## config.mk

```make
export PLATFORM = ihp-sg13g2
export DESIGN_NAME = dsp_adder_arbiter_flat
export DESIGN_NICKNAME = d
export VERILOG_FILES = /design/src/rtl/dsp_adder_arbiter_if.sv /design/src/rtl/dsp_adder_arbiter.sv /design/src/flat_wrapper.sv
export SDC_FILE = /design/constraint.sdc
export NUM_CORES = 1
export LEC_CHECK = 0
export BUFFER_PORTS_ARGS = -buffer_cell sg13g2_buf_2
export CORE_MARGIN = 22
export CORE_UTILIZATION = 49
export CTS_CLUSTER_DIAMETER = 100
export DETAILED_ROUTE_END_ITERATION = 8
export PLACE_DENSITY = 0.83
export SYNTH_ARGS = -nofsm -noshare
export SYNTH_HDL_FRONTEND = slang
export SYNTH_SLANG_ARGS = --single-unit
```

## constraint.sdc

```tcl
create_clock -name clk -period 1.5 [get_ports clk]
set_clock_uncertainty 0.15 [all_clocks]
set_input_delay 0.075 -clock clk [delete_from_list [all_inputs] [get_ports clk]]
set_output_delay 0.075 -clock clk [all_outputs]
set_load 0.01 [all_outputs]
```

## src/rtl/dsp_adder_arbiter_if.sv

```systemverilog
// rtl/dsp_adder_arbiter_if.sv - requester, result and DSP-side signals of the shared adder arbiter
interface dsp_adder_arbiter_if #(
    parameter int WIDTH = 32
);
    logic             req0;
    logic             addsub0;
    logic [WIDTH-1:0] a0;
    logic [WIDTH-1:0] b0;
    logic             req1;
    logic             addsub1;
    logic [WIDTH-1:0] a1;
    logic [WIDTH-1:0] b1;
    logic             ack0;
    logic             ack1;
    logic [WIDTH-1:0] result;
    logic             result_zero;
    logic             busy;
    logic [WIDTH-1:0] dsp_in1;
    logic [WIDTH-1:0] dsp_in2;
    logic             dsp_addsub;
    logic [WIDTH-1:0] dsp_out;

    modport master (
        output req0, addsub0, a0, b0, req1, addsub1, a1, b1, dsp_out,
        input  ack0, ack1, result, result_zero, busy, dsp_in1, dsp_in2, dsp_addsub
    );

    modport slave (
        input  req0, addsub0, a0, b0, req1, addsub1, a1, b1, dsp_out,
        output ack0, ack1, result, result_zero, busy, dsp_in1, dsp_in2, dsp_addsub
    );
endinterface

```

## src/rtl/dsp_adder_arbiter.sv

```systemverilog
// rtl/dsp_adder_arbiter.sv - shares one adder_dsp add/sub between two requesters, one op per 3 cycles
// Define DSP_ARB_FIXED_PRIORITY_EN to give requester 0 every tie instead of round robin.
module dsp_adder_arbiter #(
    parameter int WIDTH = 32
) (
    input logic                 clk,
    input logic                 reset,
    dsp_adder_arbiter_if.slave  bus
);
    typedef enum logic [1:0] {
        S_IDLE  = 2'd0,
        S_ISSUE = 2'd1,
        S_DONE  = 2'd2
    } state_t;

    state_t           r_state;
    state_t           w_next_state;
    logic             w_grant_valid;
    logic             w_winner;
    logic             r_owner;
    logic [WIDTH-1:0] r_dsp_in1;
    logic [WIDTH-1:0] r_dsp_in2;
    logic             r_dsp_addsub;
    logic [WIDTH-1:0] r_result;
    logic             r_result_zero;
    logic             r_ack0;
    logic             r_ack1;
`ifndef DSP_ARB_FIXED_PRIORITY_EN
    logic             r_last_grant;
`endif

    always_ff @(posedge clk) begin
        if (reset) begin
            r_state <= S_IDLE;
        end else begin
            r_state <= w_next_state;
        end
    end

    always_comb begin
        w_next_state  = r_state;
        w_grant_valid = 1'b0;
        w_winner      = 1'b0;
        case (r_state)
            S_IDLE: begin
                if (bus.req0 || bus.req1) begin
                    w_grant_valid = 1'b1;
                    w_next_state  = S_ISSUE;
`ifdef DSP_ARB_FIXED_PRIORITY_EN
                    w_winner = !bus.req0;
`else
                    // On a tie the requester that did not win last time goes next
                    w_winner = (bus.req0 && bus.req1) ? !r_last_grant : !bus.req0;
`endif
                end
            end
            S_ISSUE: w_next_state = S_DONE;
            S_DONE:  w_next_state = S_IDLE;
            default: w_next_state = S_IDLE;
        endcase
    end

    always_ff @(posedge clk) begin
        if (reset) begin
            r_owner       <= 1'b0;
            r_dsp_in1     <= '0;
            r_dsp_in2     <= '0;
            r_dsp_addsub  <= 1'b0;
            r_result      <= '0;
            r_result_zero <= 1'b0;
            r_ack0        <= 1'b0;
            r_ack1        <= 1'b0;
`ifndef DSP_ARB_FIXED_PRIORITY_EN
            r_last_grant  <= 1'b1;
`endif
        end else begin
            if (w_grant_valid) begin
                r_owner      <= w_winner;
                r_dsp_in1    <= w_winner ? bus.a1 : bus.a0;
                r_dsp_in2    <= w_winner ? bus.b1 : bus.b0;
                r_dsp_addsub <= w_winner ? bus.addsub1 : bus.addsub0;
`ifndef DSP_ARB_FIXED_PRIORITY_EN
                r_last_grant <= w_winner;
`endif
            end
            // DSP inputs have been stable for the full ISSUE cycle, so dsp_out is settled here
            if (r_state == S_ISSUE) begin
                r_result      <= bus.dsp_out;
                r_result_zero <= (bus.dsp_out == '0);
                r_ack0        <= !r_owner;
                r_ack1        <= r_owner;
            end
            if (r_state == S_DONE) begin
                r_ack0 <= 1'b0;
                r_ack1 <= 1'b0;
            end
        end
    end

    assign bus.ack0        = r_ack0;
    assign bus.ack1        = r_ack1;
    assign bus.result      = r_result;
    assign bus.result_zero = r_result_zero;
    assign bus.busy        = (r_state != S_IDLE);
    assign bus.dsp_in1     = r_dsp_in1;
    assign bus.dsp_in2     = r_dsp_in2;
    assign bus.dsp_addsub  = r_dsp_addsub;
endmodule

```

## src/flat_wrapper.sv

```systemverilog
// flat-port wrapper written by rule: the top's interface ports become plain ports
module dsp_adder_arbiter_flat 
#(
    parameter int WIDTH = 32
)
  (clk, reset, bus_req0, bus_addsub0, bus_a0, bus_b0, bus_req1, bus_addsub1, bus_a1, bus_b1, bus_dsp_out, bus_ack0, bus_ack1, bus_result, bus_result_zero, bus_busy, bus_dsp_in1, bus_dsp_in2, bus_dsp_addsub);
  dsp_adder_arbiter_if #(.WIDTH(WIDTH)) bus_i ();
  input logic clk;
  input logic reset;
  input wire logic [$bits(bus_i.req0)-1:0] bus_req0;
  input wire logic [$bits(bus_i.addsub0)-1:0] bus_addsub0;
  input wire logic [$bits(bus_i.a0)-1:0] bus_a0;
  input wire logic [$bits(bus_i.b0)-1:0] bus_b0;
  input wire logic [$bits(bus_i.req1)-1:0] bus_req1;
  input wire logic [$bits(bus_i.addsub1)-1:0] bus_addsub1;
  input wire logic [$bits(bus_i.a1)-1:0] bus_a1;
  input wire logic [$bits(bus_i.b1)-1:0] bus_b1;
  input wire logic [$bits(bus_i.dsp_out)-1:0] bus_dsp_out;
  output wire logic [$bits(bus_i.ack0)-1:0] bus_ack0;
  output wire logic [$bits(bus_i.ack1)-1:0] bus_ack1;
  output wire logic [$bits(bus_i.result)-1:0] bus_result;
  output wire logic [$bits(bus_i.result_zero)-1:0] bus_result_zero;
  output wire logic [$bits(bus_i.busy)-1:0] bus_busy;
  output wire logic [$bits(bus_i.dsp_in1)-1:0] bus_dsp_in1;
  output wire logic [$bits(bus_i.dsp_in2)-1:0] bus_dsp_in2;
  output wire logic [$bits(bus_i.dsp_addsub)-1:0] bus_dsp_addsub;
  assign bus_i.req0 = bus_req0;
  assign bus_i.addsub0 = bus_addsub0;
  assign bus_i.a0 = bus_a0;
  assign bus_i.b0 = bus_b0;
  assign bus_i.req1 = bus_req1;
  assign bus_i.addsub1 = bus_addsub1;
  assign bus_i.a1 = bus_a1;
  assign bus_i.b1 = bus_b1;
  assign bus_i.dsp_out = bus_dsp_out;
  assign bus_ack0 = bus_i.ack0;
  assign bus_ack1 = bus_i.ack1;
  assign bus_result = bus_i.result;
  assign bus_result_zero = bus_i.result_zero;
  assign bus_busy = bus_i.busy;
  assign bus_dsp_in1 = bus_i.dsp_in1;
  assign bus_dsp_in2 = bus_i.dsp_in2;
  assign bus_dsp_addsub = bus_i.dsp_addsub;
  dsp_adder_arbiter #(.WIDTH(WIDTH)) u_core (.clk(clk), .reset(reset), .bus(bus_i));
endmodule
```

After elaboration in Yosys (flattened, before gate mapping) --
Index checks and enable logic that the tools add are counted.
Word-level totals: output and inout port bits 101, input bits 166, logic and storage cells 32, flip-flop bits (word level) 104
Operators by class: multiplexer cells 10, reduce and logical (&&, ||, !) cells 9, eq/ne operators 3
Operators with widths (count):
- 32-bit 2-to-1 mux | 2
- 32-bit zero test | 1
- 1-bit 2-to-1 mux | 6
- 2-bit one-hot mux with 2 select lines | 1
- 1-bit zero test | 3
- 2-bit by 1-bit == test with 1-bit output, second input constant | 1
- 2-bit == test, second input constant | 1
- 2-bit zero test | 1
- 2-bit 2-to-1 mux | 1
- 2-bit by 1-bit != test with 1-bit output, second input constant | 1
- 2-bit nonzero test | 1
- 2-bit OR reduction | 1
- 1-bit logical AND | 1
- 1-bit logical OR | 1

Logic depth before layout (Yosys ltp) --
Gate-level depths: netlist of run 1.
depth in word-level cells 5, mapped depth 9, depth with buffers taken out 5

Worst setup path before layout of run 1 --
No wires, ideal clock.
path type reg-to-reg, start point register u_core.r_state[1], end point register u_core.r_dsp_in2[10] (netlist: u_core.bus.dsp_in2[10]), arrival 0.779 ns, path buffers 4, setup slack 0.449 ns, setup time 0.122 ns, required time 1.228 ns, stages on the path, launching flop included 10, cell sequence dfrbpq_1 -> buf_8 -> nor2_2 -> nand3_1 -> buf_4 -> buf_8 -> buf_8 -> nand2b_2 -> a22oi_1 -> nor2_1
Between the ends: cells in the longest elaborated chain, start to end 3
Ends and longest elaborated chain:
- start: declaration | line dsp_adder_arbiter.sv:16 | state_t r_state;
- start signal: assignment | line dsp_adder_arbiter.sv:36 | r_state <= w_next_state;
- 2-bit zero test * | line dsp_adder_arbiter.sv:44 | case (r_state)
- 1-bit 2-to-1 mux | line dsp_adder_arbiter.sv:44
- 32-bit 2-to-1 mux | line dsp_adder_arbiter.sv:80 | r_dsp_in2 <= w_winner ? bus.b1 : bus.b0;
- end signal: assignment | line dsp_adder_arbiter.sv:80
- end: declaration | line dsp_adder_arbiter.sv:22 | logic [WIDTH-1:0] r_dsp_in2;
Every way passes the cells marked *; elsewhere a longest branch is shown, timed or not. A chain may end at the register's enable or synchronous reset.

Worst setup path after layout of run 1 --
start point register u_core.r_state[0], end point register u_core.r_dsp_in2[18] (netlist: u_core.bus.dsp_in2[18])
The elaborated chain is that of the path after synthesis.

==> flow_summary.ini, run 1 <==
[status]
status = finished with violations
violations = fanout limit

[logic_synthesis]
ys_top_cells_by_area = dfrbpq_1 (53%), a21oi_1 (8.5%), a22oi_1 (7.3%), nand2_1 (5.1%), nor2_1 (5.1%)
ys_warn_count = 1
yosysSeqAreaShare = 0.526
synth_seq_cells = 104
synth.top_cell.area_share = 0.526
syn_inst = 615
ys_types = 23
syn_avg_cell_area_um2 = 15.8
yosysTopAreaCell = dfrbpq_1
syn_area_um2 = 9690

[global_route]
grt_start_max_net_pins = 17
antenna_found_initial = 4
grt_first_pass_wirelength_um = 54000
gr-total-overflow = 0
grt_pass1_vias = 6701
grt_usage = 0.147

[timing]
finalCritPeriodShare = 0.948
hold_viol_final = 0
fin_crit_ns = 1.42
drv_fanout = 1
slew_viol_final = 0
final.setup.tns_ns = 0
rsz0062_at_grt = false
hold_ws_ns = 0.101
timing.fmax_mhz = 703
slew_headroom = 0.874
setup_viol_count_final = 0
worst_pin_slew_ns = 0.315
layout_setup_ws_ns = 0.0785

[setup_path]
end_kind = register
worstSetupStartpoint = u_core.r_state[0]
worstPathArrival_ns = 1.44
startpoint_type = register
crit_fanout = 8
cp.required_ns = 1.52
critical_path_class = reg -> reg
timing.rr.start = u_core.r_state[0]

[routing]
dr_total_vias = 6964
drt_iter0_markers = 726
viasPerCell = 5.75
first_pass_iters = 5
route.detailed.drc = 0
routed_wl_um = 38200
wire_per_inst_um = 31.6
postRouteAntennaNets = 0

[clocking]
clock_sinks = 104
clockBufferDepth = 2
cts-buffers-inserted = 17
ctsHtreeMaxLevel = 4
cts_tree = done
clockRootBuffer = buf_8
cts.clk_slew.worst_paths_ns = 0.03
clock_latency_ns = 0.30
postCtsSetupBuffers = 0

[min_path]
min-delay-start = bus_req1
worst_hold_path_type = in -> reg

[placement]
numPortBuffers = 266
place_congestion = 0.602
post-dp-hpwl_um = 21900
post-place-ws_ns = 0.167

[die]
dieArea_um2 = 34100
rows = 37
coreArea_um2 = 19600
die_x_um = 185
tapCellCount = 0
io_pins = 267
initial_core_util = 0.495
die_h_um = 185

[power_and_ir_drop]
power_density_nw_per_um2 = 488
p_total_w = 0.00801
ir_drop_v = 0.0123
leakagePower_nw = 386

[final_layout]
drive_above_1_share = 0.272
final_common_cell = buf_2
final_nets = 1368
final_cell_mix = buf_2 (277), dlygate4sd3_1 (163), dfrbpq_1 (104), tiehi (104), a21oi_1 (91)
syn2layout_area_growth_pct = 69.2

[job]
cap_violations = 0
[what timing repair did]
item                                   4_1_cts  5_1_grt
endpoints found under the hold margin      101        0
setup endpoints to repair                    0        2
gates resized for setup                      0        3
hold buffers                               163        0
[logic make-up (layout without fill, tap and decap cells)]
family,count (synthesis),in the layout,synth area share
other cells,1,107,0.000749
compound gates,170,170,0.177
flops,104,104,0.526
buf+inv,119,609,0.103
simple gates,221,221,0.194
[critical path, stage by stage, from the launching register on]
cell	delay (ns)
dfrbpq_1	0.24
nor2_2	0.10
o21ai_1	0.09
buf_8	0.10
buf_1	0.14
buf_1	0.18
a21oi_1	0.13
a22oi_1	0.09
nor2_1	0.08
[registers in the layout, indices dropped and copies added (netlist names)]
register                cells
u_core.bus.dsp_addsub       1
u_core.bus.result          32
u_core.bus.dsp_in2         32
u_core.bus.dsp_in1         32
u_core.bus.result_zero      1
u_core.bus.ack0             1
u_core.r_owner              1
u_core.r_state              2
u_core.r_last_grant         1
u_core.bus.ack1             1
[synth_stat cells, drive strengths merged]
master	count
a21o	1
a21oi	101
a22oi	65
and2	1
buf	53
dfrbpq	104
inv	66
nand2	68
nand2b	67
nand3	3
nand4	2
nor2	69
nor2b	2
nor3	1
nor4	8
o21ai	3
tiehi	1
[per-layer routing]
metal | wire [µm] | share of wire | up-vias | global-route usage
Metal1 | - | - | 3183 | -
Metal2 | 19300 | 0.51 | 3240 | 0.398
Metal3 | 14100 | 0.37 | 531 | 0.182
Metal4 | 4730 | 0.12 | 10 | 0.0377
Metal5 | 105 | 0.0027 | - | 0
[power breakdown]
group	total, W	internal [W]	switching, W
Clock	0.00248	0.00161	0.000862
Combinational	0.00141	0.000697	0.000711
Sequential	0.00413	0.00403	0.0000917
[per-stage QoR]
step	util	std cells	instance area [µm²]
floorplan	-	718	10400
global placement	0.659	1020	12900
detailed placement	0.659	1020	12900
CTS	0.836	1208	16400
global route	0.837	1211	16400
finish	0.837	1211	16400
[worst paths after layout]
check | to | slack, ns | depth (start not counted)
setup / recovery | u_core.bus.dsp_in2[18] | 0.08 | 8
hold / removal | u_core.bus.dsp_in2[17] | 0.10 | 6
setup reg to reg | u_core.bus.dsp_in2[18] | 0.08 | 8
hold reg to reg | u_core.bus.result[14] | 0.14 | 2
[final cells by class]
cell class	count	area, µm²
fill	597	3200
inverter	66	359
antenna	3	16.3
timing repair buffer	518	5790
clock inverter	8	43.5
multi-input combinational	391	3600
sequential	104	5090
tie	104	755
clock buffer	17	749
No activity file was read; power rests on OpenSTA's default activity.
==> run 2, diff against run 1 <==
--- a/config.mk
+++ b/config.mk
@@ -7,10 +7,11 @@
 export LEC_CHECK = 0
 export BUFFER_PORTS_ARGS = -buffer_cell sg13g2_buf_2
 export CORE_MARGIN = 22
-export CORE_UTILIZATION = 49
+export CORE_UTILIZATION = 44
 export CTS_CLUSTER_DIAMETER = 100
 export DETAILED_ROUTE_END_ITERATION = 8
-export PLACE_DENSITY = 0.83
+export PLACE_DENSITY = 0.76
+export SLEW_MARGIN = 20
 export SYNTH_ARGS = -nofsm -noshare
 export SYNTH_HDL_FRONTEND = slang
 export SYNTH_SLANG_ARGS = --single-unit
==> run 2 against run 1 <==
The flow still finishes with violations (fanout limit); clock-buffer cell count did not move; fmax rose by 0.95%; via count fell by 4.8%; clock power barely moved; sequential cell count did not move; non-clock buffer count fell by 4; core utilization fell by 8.8 points; total power fell by 0.85%; critical path depth did not move; final area fell by 0.24%.
==> flow_summary.ini, run 2 (synthesis gave the netlist of run 1 again) <==
[min_path]
worst_hold_path_type = in -> reg
min-delay-start = bus_req0

[die]
die_h_um = 192
tapCellCount = 0
initial_core_util = 0.443
die_x_um = 192
dieArea_um2 = 37000
io_pins = 267
rows = 39
coreArea_um2 = 21900

[setup_path]
worstPathArrival_ns = 1.43
cp.required_ns = 1.52
end_kind = register
startpoint_type = input pin
critical_path_class = in -> reg
crit_fanout = 7
worstSetupStartpoint = bus_req1
timing.rr.start = u_core.r_state[1]

[timing]
slew_viol_final = 0
finalCritPeriodShare = 0.939
drv_fanout = 1
fin_crit_ns = 1.41
slew_headroom = 0.870
setup_viol_count_final = 0
worst_pin_slew_ns = 0.326
hold_ws_ns = 0.0428
timing.fmax_mhz = 710
final.setup.tns_ns = 0
rsz0062_at_grt = false
hold_viol_final = 0

[power_and_ir_drop]
power_density_nw_per_um2 = 485
ir_drop_v = 0.0113
switching_share = 0.202
p_comb_frac = 0.173
p_seq_frac = 0.519
leakagePower_nw = 510
p_int_w = 0.00634
net-switching-power_w = 0.00160
power_frac_clock = 0.308

[global_route]
grt_start_max_net_pins = 17
grt_pass1_vias = 6523
grt_first_pass_wirelength_um = 50400
grt_usage = 0.125
gr-total-overflow = 0
antenna_found_initial = 0

[clocking]
clockBufferDepth = 2
cts_tree = done
clock_latency_ns = 0.30
cts-buffers-inserted = 17
clock_sinks = 104
cts.clk_slew.worst_paths_ns = 0.03
postCtsSetupBuffers = 0
ctsHtreeMaxLevel = 4
clockRootBuffer = buf_8

[final_layout]
final_cell_mix = buf_2 (276), dlygate4sd3_1 (167), tiehi (104)
final_area_um2 = 16400
syn2layout_area_growth_pct = 68.8
drive_above_1_share = 0.272
antenna_cells = 0
final_nets = 1364
final_common_cell = buf_2

[routing]
viasPerCell = 5.50
drt_iter0_markers = 543
wire_per_inst_um = 29.1
postRouteAntennaNets = 0
first_pass_iters = 4
dr_total_vias = 6628
routed_wl_um = 35100
route.detailed.drc = 0

[job]
cap_violations = 0

[placement]
post-dp-hpwl_um = 21500
dpl_cell_area_um2 = 12800
place_congestion = 0.607
numPortBuffers = 266

[status]
violations = fanout limit
status = finished with violations
-- run 2: cell types whose count changed in the layout (fill, tap and decap cells not counted) --
cell,previous run,this run
nor2_2,3,2
nand2b_1,49,48
buf_2,277,276
nand2b_2,18,19
dfrbpq_2,0,1
dfrbpq_1,104,103
buf_1,74,69
nor2_1,66,67
buf_8,3,1
antennanp,3,0
dlygate4sd3_1,163,167
-- run 2: final cells by class --
class,count,area [µm²]
timing repair buffer,514,5760
inverter,66,359
tie,104,755
clock inverter,8,43.5
multi-input combinational,391,3600
sequential,104,5100
fill,878,5500
clock buffer,17,749
-- run 2: final timing paths --
path	slack [ns]	end	cells past startpoint
max	0.09	u_core.bus.dsp_in2[1]	8
min	0.04	u_core.r_last_grant	5
max reg2reg	0.11	u_core.bus.result[2]	5
min reg2reg	0.14	u_core.bus.result[21]	2
-- run 2: metal layers --
metal	track usage	wire length, µm	vias to the layer above
Metal4	0.0167	3330	5
Metal1	-	-	3173
Metal2	0.332	17700	3070
Metal3	0.174	14100	380
Metal5	0	10	-
-- run 2: worst max-delay path, cell delays in order --
cell and delay, ns:
dlygate4sd3_1 0.37, buf_2 0.10, and2_1 0.17, buf_1 0.19, buf_1 0.20, a21oi_1 0.14
a22oi_1 0.11, nor2_1 0.07
-- run 2: power groups by stage --
stage / registers [W] / clock network, W / logic, W
after floorplan: 0.00417 / 0 / 0.000552
after global placement: 0.00414 / 0 / 0.000993
after detailed placement: 0.00414 / 0 / 0.00101
after CTS: 0.00411 / 0.00246 / 0.00128
after global routing: 0.00413 / 0.00257 / 0.00149
final: 0.00412 / 0.00245 / 0.00137
-- run 2: stage by stage --
stage / cells / setup slack (ns) / util / total power (W)
detailed placement: 1012 / 0.206 / 0.587 / 0.00515
floorplan: 718 / 0.449 / - / 0.00472
global placement: 1012 / 0.246 / 0.587 / 0.00513
CTS: 1204 / 0.0102 / 0.748 / 0.00786
finish: 1204 / 0.0919 / 0.749 / 0.00794
global route: 1204 / 0.0120 / 0.749 / 0.00819
-- run 2: what timing repair did --
action                                 4_1_cts  5_1_grt
gates resized for setup                      0        7
setup endpoints to repair                    0        4
hold buffers                               167        0
endpoints found under the hold margin       99        0
==> run 3, diff against run 2 <==
==> constraint.sdc (replaced) <==
create_clock -name clk -period 1.5 [get_ports clk]
set_clock_uncertainty 0.15 [all_clocks]
set_input_delay 0.15 -clock clk [delete_from_list [all_inputs] [get_ports clk]]
set_output_delay 0.15 -clock clk [all_outputs]
set_load 0.01 [all_outputs]
==> run 3 against run 2 <==
The run still ends with fanout limit unresolved; die area did not move; sequential share of layout area up 0.53 points; largest cell class unchanged; non-clock buffer count shrank 19.
==> flow_summary.ini, run 3 (synthesis gave the netlist of run 1 again) <==
[placement]
numPortBuffers = 266
post-dp-hpwl_um = 22200
post-place-ws_ns = 0.166
place_congestion = 0.609

[die]
tapCellCount = 0
initial_core_util = 0.443
rows = 39
io_pins = 267
coreArea_um2 = 21900
die_x_um = 192
dieArea_um2 = 37000
die_h_um = 192

[timing]
finalCritPeriodShare = 0.929
fin_crit_ns = 1.39
rsz0062_at_grt = false
layout_setup_ws_ns = 0.107
slew_headroom = 0.898
hold_viol_final = 0
worst_pin_slew_ns = 0.256
slew_viol_final = 0
final.setup.tns_ns = 0
timing.fmax_mhz = 718
drv_fanout = 1
setup_viol_count_final = 0

[clocking]
clockRootBuffer = buf_8
clock_sinks = 104
cts.clk_slew.worst_paths_ns = 0.03
clock_latency_ns = 0.29
clockBufferDepth = 2
postCtsSetupBuffers = 0
cts-buffers-inserted = 17
ctsHtreeMaxLevel = 4
cts_tree = done

[setup_path]
cp_cell_sequence = nor2_2 -> o21ai_1 -> buf_8 -> buf_2 -> buf_2 -> a21oi_1 -> a22oi_1 -> nor2_1
crit_path_frequent_cell = buf_2
cp_top_family = buffers and inverters
critical_path_class = reg -> reg
end_kind = register
crit_slowest_cell = dfrbpq_1
path_buf_inv = 3
r2r_end = u_core.bus.dsp_in1[21]
cpPeakStageDelay_ns = 0.24
regToRegSetupSlack_ns = 0.11
worstPathArrival_ns = 1.39
timing.rr.start = u_core.r_state[0]
r2r_cells = 8
startpoint_type = register
crit_fanout = 8
cp.required_ns = 1.49

[routing]
viasPerCell = 5.38
first_pass_iters = 4
route.detailed.drc = 0
drt_iter0_markers = 458
dr_total_vias = 6380
postRouteAntennaNets = 0
routed_wl_um = 33200
wire_per_inst_um = 28.0

[status]
status = finished with violations
violations = fanout limit

[final_layout]
final_nets = 1345
drive_above_1_share = 0.279
final_common_cell = buf_2
final_cell_mix = buf_2 (280), dlygate4sd3_1 (147), dfrbpq_1 (104), tiehi (104), a21oi_1 (91)
syn2layout_area_growth_pct = 66.0
antenna_cells = 0

[min_path]
worst_hold_path_type = in -> reg
min-delay-start = bus_addsub0
hold-path-endpoint = u_core.bus.dsp_addsub
hold_depth = 4

[global_route]
antenna_found_initial = 0
gr-total-overflow = 0
grt_first_pass_wirelength_um = 48300
grt_usage = 0.118
grt_pass1_vias = 6426
grt_start_max_net_pins = 17

[job]
cap_violations = 0

[power_and_ir_drop]
ir_drop_v = 0.0104
leakagePower_nw = 523
power_density_nw_per_um2 = 491
[run 3: cell count changes in the layout (fill, tap and decap cells not counted), moves of 2 or more]
cell,before,now
buf_1,69,65
buf_2,276,280
buf_4,2,0
buf_8,1,4
dlygate4sd3_1,167,147
[run 3: power by group]
part / total [W] / switching, W / internal (W)
Clock: 0.00245 / 0.000838 / 0.00161
Sequential: 0.00412 / 0.0000849 / 0.00404
Combinational: 0.00133 / 0.000652 / 0.000673
Total: 0.00789 / 0.00157 / 0.00632
[run 3: layout make-up]
class | count | area [µm²]
Fill cell | 897 | 5780
Inverter | 66 | 359
Clock inverter | 8 | 43.5
Sequential cell | 104 | 5090
Timing Repair Buffer | 495 | 5480
Tie cell | 104 | 755
Clock buffer | 17 | 749
Multi-Input combinational cell | 391 | 3600
[run 3: routing by layer]
metal   part of all wire  vias up  wire length, µm  global-route usage
Metal1                 -     3137                -                   -
Metal2              0.51     2954            17100               0.313
Metal3              0.42      287            13800               0.169
Metal4             0.070        2             2330             0.00870
Metal5          0.000060        -                2                   0
[run 3: worst max-delay path by stage]
stage                      start                endpoint  slack [ns]  depth (start not counted)
2_1_floorplan  u_core.r_state[1]  u_core.bus.dsp_in2[10]        0.45                          9
3_3_place_gp   u_core.r_state[0]  u_core.bus.dsp_in2[26]        0.23                          8
3_5_place_dp   u_core.r_state[0]   u_core.bus.dsp_in1[9]        0.17                          8
4_1_cts        u_core.r_state[0]    u_core.bus.result[3]        0.04                          4
5_1_grt        u_core.r_state[0]   u_core.bus.dsp_in1[9]       0.006                          8
6_report       u_core.r_state[0]  u_core.bus.dsp_in1[21]        0.11                          8
[run 3: per-stage QoR]
| step | utilization | cells | total power [W] | hold WS [ns] | instance area (µm²) |
|---|---|---|---|---|---|
| after floorplan | - | 718 | 0.00472 | 0.106 | 10400 |
| after global placement | 0.589 | 1013 | 0.00515 | 0.134 | 12900 |
| after detailed placement | 0.589 | 1013 | 0.00518 | 0.141 | 12900 |
| after CTS | 0.735 | 1185 | 0.00788 | 0.000492 | 16100 |
| after global routing | 0.736 | 1185 | 0.00817 | 0.00530 | 16100 |
| final | 0.736 | 1185 | 0.00789 | 0.0180 | 16100 |
[run 3: tightest hold or removal path: cells and delay by family]
family	cells	cell delay, ns
buffers and inverters	1	0.06
AO/OA/AOI/OAI	1	0.09
AND/OR/NAND/NOR	2	0.13
[run 3: what timing repair did]
action | CTS | global route
hold buffers | 147 | 0
setup endpoints to repair | 0 | 2
endpoints found under the hold margin | 92 | 0
resized for setup | 0 | 2
